<file path="config.mk">
export PLATFORM = asap7
export DESIGN_NAME = dm_access_arbiter
export DESIGN_NICKNAME = d
export VERILOG_FILES = /design/src/rtl/dm_access_arbiter_pkg.sv /design/src/rtl/dma_wait_cnt.sv /design/src/rtl/dm_access_arbiter.sv
export SDC_FILE = /design/constraint.sdc
export NUM_CORES = 1
export LEC_CHECK = 0
export BUFFER_PORTS_ARGS = -buffer_cell BUFx4_ASAP7_75t_R
export CAP_MARGIN = 20
export CORE_ASPECT_RATIO = 1.75
export CORE_MARGIN = 1
export CORE_UTILIZATION = 48
export CORNER = BC
export CTS_BUF_LIST = BUFx4_ASAP7_75t_R BUFx8_ASAP7_75t_R
export DETAILED_ROUTE_END_ITERATION = 10
export GPL_TIMING_DRIVEN = 1
export HOLD_SLACK_MARGIN = 8.0
export PLACE_DENSITY = 0.81
export RECOVER_POWER = 50
export SKIP_CTS_REPAIR_TIMING = 1
export SLEW_MARGIN = 20
export SYNTH_ARGS = -nofsm -noshare
export SYNTH_HDL_FRONTEND = slang
export SYNTH_SLANG_ARGS = --single-unit
</file>
<file path="constraint.sdc">
# times in ps, capacitances in fF
create_clock -name Clk -period 200 [get_ports Clk]
set_input_delay 50 -clock Clk [delete_from_list [all_inputs] [get_ports Clk]]
set_output_delay 50 -clock Clk [all_outputs]
set_load 3 [all_outputs]
</file>
<file path="src/rtl/dm_access_arbiter_pkg.sv">
`default_nettype none
// ============================================================================
//  Module      : dm_access_arbiter_pkg
//  Description : Shared types and constants for the data-memory access
//                arbiter. It defines the sequencer state encoding, the
//                port-owner encoding and the word LStype code that is forced
//                for secondary-port accesses.
//  Revision    : 1.0 - initial release
// ============================================================================
package dm_access_arbiter_pkg;

    typedef enum logic [1:0] {
        DMA_IDLE = 2'd0,
        DMA_BUSY = 2'd1,
        DMA_DONE = 2'd2
    } dma_state_e;

    typedef enum logic {
        DMA_OWN_M = 1'b0,
        DMA_OWN_X = 1'b1
    } dma_owner_e;

    // Word access code in the control-path LStype encoding.
    localparam logic [2:0] C_LS_WORD = 3'd0;

endpackage
`default_nettype wire

</file>
<file path="src/rtl/dma_wait_cnt.sv">
`default_nettype none
// ============================================================================
//  Module      : dma_wait_cnt
//  Description : Loadable down-counter that times the wait states of one
//                memory access. A load has priority over a decrement, and the
//                counter saturates at zero.
//  Ports       : clk, rst        - clock, synchronous active-high reset
//                i_load          - load i_load_val this cycle
//                i_load_val      - value to load
//                i_dec           - decrement by one (ignored at zero)
//                o_count         - current count
//                o_zero          - count equals zero
//  Revision    : 1.0 - initial release
// ============================================================================
module dma_wait_cnt #(
    parameter int CNT_W = 4
) (
    input  logic             clk,
    input  logic             rst,
    input  logic             i_load,
    input  logic [CNT_W-1:0] i_load_val,
    input  logic             i_dec,
    output logic [CNT_W-1:0] o_count,
    output logic             o_zero
);

    logic [CNT_W-1:0] count_q;
    logic [CNT_W-1:0] count_d;

    always_comb begin
        count_d = count_q;
        if (i_load) begin
            count_d = i_load_val;
        end else if (i_dec && (count_q != '0)) begin
            count_d = count_q - 1'b1;
        end
    end

    always_ff @(posedge clk) begin
        if (rst) begin
            count_q <= '0;
        end else begin
            count_q <= count_d;
        end
    end

    assign o_count = count_q;
    assign o_zero  = (count_q == '0);

endmodule
`default_nettype wire

</file>
<file path="src/rtl/dm_access_arbiter.sv">
`default_nettype none
// ============================================================================
//  Module      : dm_access_arbiter
//  Description : Shares the single data-memory port between the pipeline
//                M stage and a secondary requester X (loader/debug bridge).
//                Every access takes WAIT_CYCLES+1 cycles after the grant
//                cycle (IDLE -> BUSY... -> DONE). The write strobe to memory
//                is only raised in DONE. The M stage is stalled until its own
//                DONE cycle.
//  Build macro : DMARB_FAIR_EN - when defined, ties in IDLE alternate between
//                M and X (X wins the first tie after reset). When undefined,
//                M has strict priority.
//  Ports       : Clk, Reset                  - clock, sync active-high reset
//                M_Req/WE/Addr/WD/LStype     - M-stage request
//                M_RD, M_Stall               - M read data, pipeline freeze
//                X_Req/WE/Addr/WD            - secondary request (word only)
//                X_Gnt, X_Done, X_RD         - secondary grant/done/read data
//                DM_Addr/WD/WE/LStype        - to the data memory
//                DM_RD                       - read data from the data memory
//  Revision    : 1.0 - initial release
// ============================================================================
module dm_access_arbiter
    import dm_access_arbiter_pkg::*;
#(
    parameter int WAIT_CYCLES = 2,
    parameter int CNT_W       = 4
) (
    input  logic        Clk,
    input  logic        Reset,
    input  logic        M_Req,
    input  logic        M_WE,
    input  logic [31:0] M_Addr,
    input  logic [31:0] M_WD,
    input  logic [2:0]  M_LStype,
    output logic [31:0] M_RD,
    output logic        M_Stall,
    input  logic        X_Req,
    input  logic        X_WE,
    input  logic [31:0] X_Addr,
    input  logic [31:0] X_WD,
    output logic        X_Gnt,
    output logic        X_Done,
    output logic [31:0] X_RD,
    output logic [31:0] DM_Addr,
    output logic [31:0] DM_WD,
    output logic        DM_WE,
    output logic [2:0]  DM_LStype,
    input  logic [31:0] DM_RD
);

    localparam logic [CNT_W-1:0] C_WAIT_LOAD = CNT_W'(WAIT_CYCLES);

    dma_state_e  state_q,  state_d;
    dma_owner_e  owner_q,  owner_d;
    logic        we_q,     we_d;
    logic [31:0] addr_q,   addr_d;
    logic [31:0] wd_q,     wd_d;
    logic [2:0]  lstype_q, lstype_d;
    logic [31:0] xrd_q,    xrd_d;

    logic             w_pick_x;
    logic             w_owner_req;
    logic             w_cnt_load;
    logic             w_cnt_dec;
    logic [CNT_W-1:0] w_cnt;
    logic             w_cnt_zero;

    dma_wait_cnt #(
        .CNT_W (CNT_W)
    ) u_wait_cnt (
        .clk        (Clk),
        .rst        (Reset),
        .i_load     (w_cnt_load),
        .i_load_val (C_WAIT_LOAD),
        .i_dec      (w_cnt_dec),
        .o_count    (w_cnt),
        .o_zero     (w_cnt_zero)
    );

    // Grant selection in IDLE. owner_q still holds the previous owner while
    // idle, so it doubles as the last-owner flag for the fair variant.
`ifdef DMARB_FAIR_EN
    assign w_pick_x = X_Req & (~M_Req | (owner_q == DMA_OWN_M));
`else
    assign w_pick_x = X_Req & ~M_Req;
`endif

    assign w_owner_req = (owner_q == DMA_OWN_X) ? X_Req : M_Req;

    always_comb begin
        state_d    = state_q;
        owner_d    = owner_q;
        we_d       = we_q;
        addr_d     = addr_q;
        wd_d       = wd_q;
        lstype_d   = lstype_q;
        xrd_d      = xrd_q;
        w_cnt_load = 1'b0;
        w_cnt_dec  = 1'b0;

        case (state_q)
            DMA_IDLE: begin
                if (M_Req || X_Req) begin
                    w_cnt_load = 1'b1;
                    if (w_pick_x) begin
                        owner_d  = DMA_OWN_X;
                        we_d     = X_WE;
                        addr_d   = X_Addr;
                        wd_d     = X_WD;
                        lstype_d = C_LS_WORD;
                    end else begin
                        owner_d  = DMA_OWN_M;
                        we_d     = M_WE;
                        addr_d   = M_Addr;
                        wd_d     = M_WD;
                        lstype_d = M_LStype;
                    end
                    state_d = (WAIT_CYCLES == 0) ? DMA_DONE : DMA_BUSY;
                end
            end
            DMA_BUSY: begin
                w_cnt_dec = 1'b1;
                // Owner withdrew (e.g. flush): abandon before any write.
                if (!w_owner_req) begin
                    state_d = DMA_IDLE;
                end else if (w_cnt_zero || (w_cnt == CNT_W'(1))) begin
                    state_d = DMA_DONE;
                end
            end
            DMA_DONE: begin
                state_d = DMA_IDLE;
                if ((owner_q == DMA_OWN_X) && !we_q) begin
                    xrd_d = DM_RD;
                end
            end
            default: begin
                state_d = DMA_IDLE;
            end
        endcase
    end

    always_ff @(posedge Clk) begin
        if (Reset) begin
            state_q  <= DMA_IDLE;
            owner_q  <= DMA_OWN_M;
            we_q     <= 1'b0;
            addr_q   <= '0;
            wd_q     <= '0;
            lstype_q <= C_LS_WORD;
            xrd_q    <= '0;
        end else begin
            state_q  <= state_d;
            owner_q  <= owner_d;
            we_q     <= we_d;
            addr_q   <= addr_d;
            wd_q     <= wd_d;
            lstype_q <= lstype_d;
            xrd_q    <= xrd_d;
        end
    end

    // Outputs are gated by Reset so that a reset landing on a DONE cycle
    // can neither commit a write nor release/stall the pipeline.
    assign M_Stall   = M_Req & ~Reset &
                       ~((state_q == DMA_DONE) && (owner_q == DMA_OWN_M));
    assign M_RD      = DM_RD;
    assign X_Gnt     = ~Reset & (owner_q == DMA_OWN_X) &
                       ((state_q == DMA_BUSY) || (state_q == DMA_DONE));
    assign X_Done    = ~Reset & (owner_q == DMA_OWN_X) & (state_q == DMA_DONE);
    assign X_RD      = xrd_q;
    assign DM_WE     = ~Reset & we_q & (state_q == DMA_DONE);
    assign DM_Addr   = addr_q;
    assign DM_WD     = wd_q;
    assign DM_LStype = lstype_q;

endmodule
`default_nettype wire
</file>
==> results.toml, run 1 <==
[critical_path]
setup.worst_path.class = "register to output pin"
r2r-start = "state_q[1]$_SDFFE_PP0P_"
critPathMaxFanout = 4
cp_top_family = "flip-flops"
path_buf_inv = 3
crit_chain = "BUFx6f -> OR4x1 -> INVx1 -> BUFx4f"
cpMaxStageDelayCell = "DFFHQNx2"
reg2regPathDepth = 5
crit_required_ps = 150
regToRegEndpoint = "DM_WD[24]$_SDFFE_PP0P_"
cp.depth = 4
slowest_delay_ps = 53
cp-end-kind = "output pin"
crit_path_start_kind = "register"
ff2ff_setup_slack_ps = 12
cp.arrival_ps = 167

[status]
outcome = "finished, violations left"
violations = "setup timing"

[hold_path]
worstHoldPathCells = 2
min-delay-start = "M_LStype[0]"
min_path_type = "primary input to register"
whs_endpoint = "DM_LStype[0]$_SDFFE_PP0P_"

[timing]
worst_slew_pin_slew_ps = 81.0
maxSlewViolCount = 0
relSlewSlack_pct = 74.7
tns_ps = -46.9
rsz0062_at_grt = "true"
fmax_mhz = 4610
timing.hold.ws_ps = 16.5
period_share_pct = 108
hold_viol_final = 0
setup_viol = 4
clock_skew_ps = 3.06
period_minus_slack_ps = 217
layout_setup_ws_ps = -16.9

[floorplanning]
dieArea_um2 = 210
fp.dieW_um = 11.4
core_area_um2 = 151
num_rows = 60
start_util_pct = 48.9
pin_count = 304
dieHeight_um = 18.4

[clock_tree]
cts_tree = "done"
clockBufferDepth = 2
clock_tree.root_cell = "BUFx4"
htreeDepth = 3
clock_sinks = 107
clkSlewWorstSetupHoldPaths_ps = 22
cts_buffers = 9
clk_latency_ps = 49

[layout]
antenna_cells = 0
n_fill_cell = 830
synthToLayoutAreaGrowth_pct = 43.1
fin_nets = 1015
final_common_cell = "BUFx4"
final_cell_mix = "BUFx4 (308), DFFHQNx1 (105), INVx1 (105), AND3x1 (72), AO21x1 (67)"
layout-drive-gt1-share_pct = 47.9

[logic_synthesis]
seq_area_frac_synth_pct = 42.2
synthCells = 592
synth_cell_type_count = 26
yosys_register_bits = 107
syn_nets = 761
avgSynthCellArea_um2 = 0.125
netlist_area_um2 = 74.0
yosysWarnings = 1

[global_route]
grt_util_all_layers_pct = 11.0
grt_pass1_vias = 6275
grt_max_degree = 46
grt_pass1_wl_um = 2980
overflow = 0

[placement]
gp_congestion = 0.556
hpwl_um = 1570
io_buffers = 303

[power]
ir_worst_vdd_mv = 5.85
power_density_nw_per_um2 = 18000
p_leak_nw = 67.1

[route]
dr.pass1.iters = 3
vias = 6159
drt_iter0_drc = 122
routed_wirelength_um = 1980
drc = 0
final_antenna_net_count = 0
avgViaCountPerCell = 6.34
wire_per_inst_um = 2.04

[run]
drv_cap = 0
-- logic make-up after synthesis --
logic type / after synthesis / synth area share [%]
flops: 107 / 42.2
simple gates: 124 / 15.1
buf+inv: 188 / 16.2
compound gates: 173 / 26.5
-- cells in the mapped netlist (all sizes together) --
master / number / area (um^2)
AND4: 3 / 0.321
AND5: 1 / 0.117
NAND3: 1 / 0.160
OR3: 2 / 0.175
NOR2: 5 / 0.496
BUF: 80 / 7.26
OA211: 33 / 3.85
AND3: 72 / 6.30
DFFHQN: 107 / 31.2
AOI211: 2 / 0.350
OA21: 3 / 0.306
NAND2: 34 / 2.97
OR4: 2 / 0.204
INV: 108 / 4.75
AO22: 67 / 9.10
AO21: 67 / 5.86
AND2: 4 / 0.408
AO32: 1 / 0.117
-- worst reg2reg max path, stage delays in order (launching register included) --
cell and delay (ps):
DFFHQNx2 53, BUFx3 20, OA211x2 30, NOR2x2 11, BUFx6f 19, AO22x1 47
-- how the worst max path moves through the flow --
stage                                       start                  endpoint  slack, ps
after floorplan           state_q[0]$_SDFFE_PP0P_     X_RD[10]$_SDFFE_PP0P_         34
after global placement                      M_Req  DM_Addr[17]$_SDFFE_PP0P_         20
after detailed placement  state_q[0]$_SDFFE_PP0P_     X_RD[24]$_SDFFE_PP0P_         20
after CTS                 state_q[0]$_SDFFE_PP0P_                     X_Gnt        -30
after global routing      state_q[1]$_SDFFE_PP0P_                     DM_WE        -22
final                     state_q[1]$_SDFFE_PP0P_                     DM_WE        -17
-- state kept, by name, summed over array words and instances, names as in the netlist --
name                flops
DM_Addr                32
DM_WD                  32
X_RD                   32
u_wait_cnt.o_count      4
DM_LStype               3
state_q                 2
owner_q                 1
we_q                    1
-- per-layer routing --
layer / vias to the layer above / GRT usage (%) / routed length, um
M1: 2464 / - / -
M2: 3048 / 21.0 / 625
M3: 492 / 21.9 / 923
M4: 151 / 5.60 / 269
M5: 2 / 5.62 / 158
M6: 2 / 0 / 0
M7: - / 0 / 0
-- where the power goes --
group | total, mW | switching [mW] | internal (mW)
combinational | 0.548 | 0.234 | 0.314
clock | 0.445 | 0.291 | 0.154
sequential | 0.908 | 0.0227 | 0.886
-- per-stage QoR --
| stage | instances | util [%] | setup slack (ps) | total power, mW | instance area (um^2) |
|---|---|---|---|---|---|
| 4_1_cts | 964 | 69.3 | -29.9 | 1.90 | 105 |
| 6_report | 971 | 69.9 | -16.9 | 1.90 | 106 |
| 5_1_grt | 971 | 69.9 | -22.5 | 1.95 | 106 |
| 3_3_place_gp | 948 | 67.9 | 20.4 | 1.47 | 103 |
| 2_1_floorplan | 592 | - | 34.2 | 1.24 | 73.9 |
| 3_5_place_dp | 948 | 67.9 | 20.5 | 1.48 | 103 |
-- area by class of cell --
cell class                 count  area, um^2  share of cell area (%)
clock buffer                  10        1.09                    1.03
tap                          120        3.50                    3.31
multi-input combinational    297        30.9                    29.2
sequential                   107        31.2                    29.5
timing repair buffer         323        33.4                    31.6
inverter                     108        4.77                    4.50
clock inverter                 6       0.977                   0.923
Power figures use the tool's default switching activity.
==> run 2: changes to the inputs <==
--- a/config.mk
+++ b/config.mk
@@ -9,13 +9,13 @@
 export CAP_MARGIN = 20
 export CORE_ASPECT_RATIO = 1.75
 export CORE_MARGIN = 1
-export CORE_UTILIZATION = 48
+export CORE_UTILIZATION = 44
 export CORNER = BC
 export CTS_BUF_LIST = BUFx4_ASAP7_75t_R BUFx8_ASAP7_75t_R
 export DETAILED_ROUTE_END_ITERATION = 10
 export GPL_TIMING_DRIVEN = 1
 export HOLD_SLACK_MARGIN = 8.0
-export PLACE_DENSITY = 0.81
+export PLACE_DENSITY = 0.78
 export RECOVER_POWER = 50
 export SKIP_CTS_REPAIR_TIMING = 1
 export SLEW_MARGIN = 20
==> constraint.sdc (replaced) <==
# times in ps, capacitances in fF
create_clock -name Clk -period 175 [get_ports Clk]
set_input_delay 43.75 -clock Clk [delete_from_list [all_inputs] [get_ports Clk]]
set_output_delay 43.75 -clock Clk [all_outputs]
set_load 3 [all_outputs]
==> results.toml, run 2 (synthesis results as in run 1) <==
[layout]
synthToLayoutAreaGrowth_pct = 46.3
layout-drive-gt1-share_pct = 51.0
antenna_cells = 0
final_cell_mix = "BUFx4 (308), DFFHQNx1 (106), INVx1 (105), AND3x1 (72), AO21x1 (67)"
final_util_pct = 65.4
final_common_cell = "BUFx4"
fin_nets = 1029

[route]
drc = 0
avgViaCountPerCell = 6.37
drt_iter0_drc = 136
final_antenna_net_count = 0
wire_per_inst_um = 2.09
routed_wirelength_um = 2070
dr.pass1.iters = 4
vias = 6316

[timing]
maxSlewViolCount = 0
worst_slew_pin_slew_ps = 63.4
layout_setup_ws_ps = -34.2
clock_skew_ps = 3.60
relSlewSlack_pct = 80.2
fmax_mhz = 4780
hold_viol_final = 0
setup_viol = 57
period_share_pct = 120
rsz0062_at_grt = "true"
period_minus_slack_ps = 209

[power]
p_leak_nw = 69.6
power_density_nw_per_um2 = 20400
ir_worst_vdd_mv = 7.56

[hold_path]
min-delay-start = "DM_RD[24]"
whs_endpoint = "X_RD[24]$_SDFFE_PP0P_"
min_path_type = "primary input to register"
worstHoldPathCells = 2

[critical_path]
regToRegEndpoint = "DM_Addr[15]$_SDFFE_PP0P_"
crit_path_start_kind = "register"
critPathMaxFanout = 7
reg2regPathDepth = 5
cp.arrival_ps = 165
r2r-start = "state_q[1]$_SDFFE_PP0P_"
cp-end-kind = "output pin"
setup.worst_path.class = "register to output pin"
ff2ff_setup_slack_ps = -7
crit_required_ps = 131

[placement]
dp_slack_ps = 0.726
io_buffers = 303
hpwl_um = 1640
gp_congestion = 0.556

[status]
violations = "setup timing"
outcome = "finished, violations left"

[floorplanning]
pin_count = 304
dieArea_um2 = 226
dieHeight_um = 19.1
num_rows = 63
fp.dieW_um = 11.8
core_area_um2 = 165
start_util_pct = 44.7

[global_route]
grt_pass1_vias = 6247
grt_max_degree = 39
grt_pass1_wl_um = 3060
grt_util_all_layers_pct = 10.6
overflow = 0

[clock_tree]
clk_latency_ps = 50
clockBufferDepth = 2
cts_buffers = 9
clock_sinks = 107
htreeDepth = 3
cts_tree = "done"
clock_tree.root_cell = "BUFx4"
clkSlewWorstSetupHoldPaths_ps = 26

[run]
drv_cap = 0
## run 2: cell count changes in the layout (fill, tap and decap cells not counted), sizes merged
cell  change
INV       +1
BUF      +13
## run 2: metrics by stage
step,power [mW],instance area (um^2),setup TNS (ps),hold slack (ps),instances
after global placement,1.70,104,0,43.9,962
after CTS,2.18,106,-163,8.41,978
after global routing,2.26,108,-639,13.5,991
after floorplan,1.42,73.9,0,42.9,592
after detailed placement,1.70,104,0,43.6,962
final,2.21,108,-271,16.2,991
## run 2: worst max-delay path: stages (launching register included)
cell      delay [ps]
DFFHQNx2          56
INVx2             11
AND2x4            15
AOI211x1          14
BUFx4f            18
## run 2: where the power goes
group	switching, mW	leakage, nW	internal, mW
clock network	0.348	1.25	0.158
registers	0.0244	17.5	1.01
logic	0.280	50.9	0.386
total	0.652	69.6	1.56
## run 2: area by class of cell
type,instances,area (um^2)
timing repair buffer,337,35.4
clock inverter,7,1.12
sequential,107,31.2
tap,126,3.67
fill,894,57.1
inverter,108,4.77
clock buffer,9,0.919
multi-input combinational,297,31.1
## run 2: how the worst max path moves through the flow
stage                             from                       end  cells past startpoint
6_report       state_q[1]$_SDFFE_PP0P_                   M_Stall                      4
5_1_grt        state_q[1]$_SDFFE_PP0P_                   M_Stall                      4
3_3_place_gp                     M_Req  DM_Addr[24]$_SDFFE_PP0P_                      6
4_1_cts        state_q[1]$_SDFFE_PP0P_                   M_Stall                      4
2_1_floorplan  state_q[0]$_SDFFE_PP0P_     X_RD[10]$_SDFFE_PP0P_                      6
3_5_place_dp                     M_Req  DM_Addr[17]$_SDFFE_PP0P_                      6
## run 2: metal layers
| layer | wire [um] | GRT usage, % |
|---|---|---|
| M4 | 251 | 5.18 |
| M2 | 656 | 20.0 |
| M5 | 151 | 4.96 |
| M6 | 0 | 0 |
| M7 | 0 | 0 |
| M3 | 1010 | 21.7 |
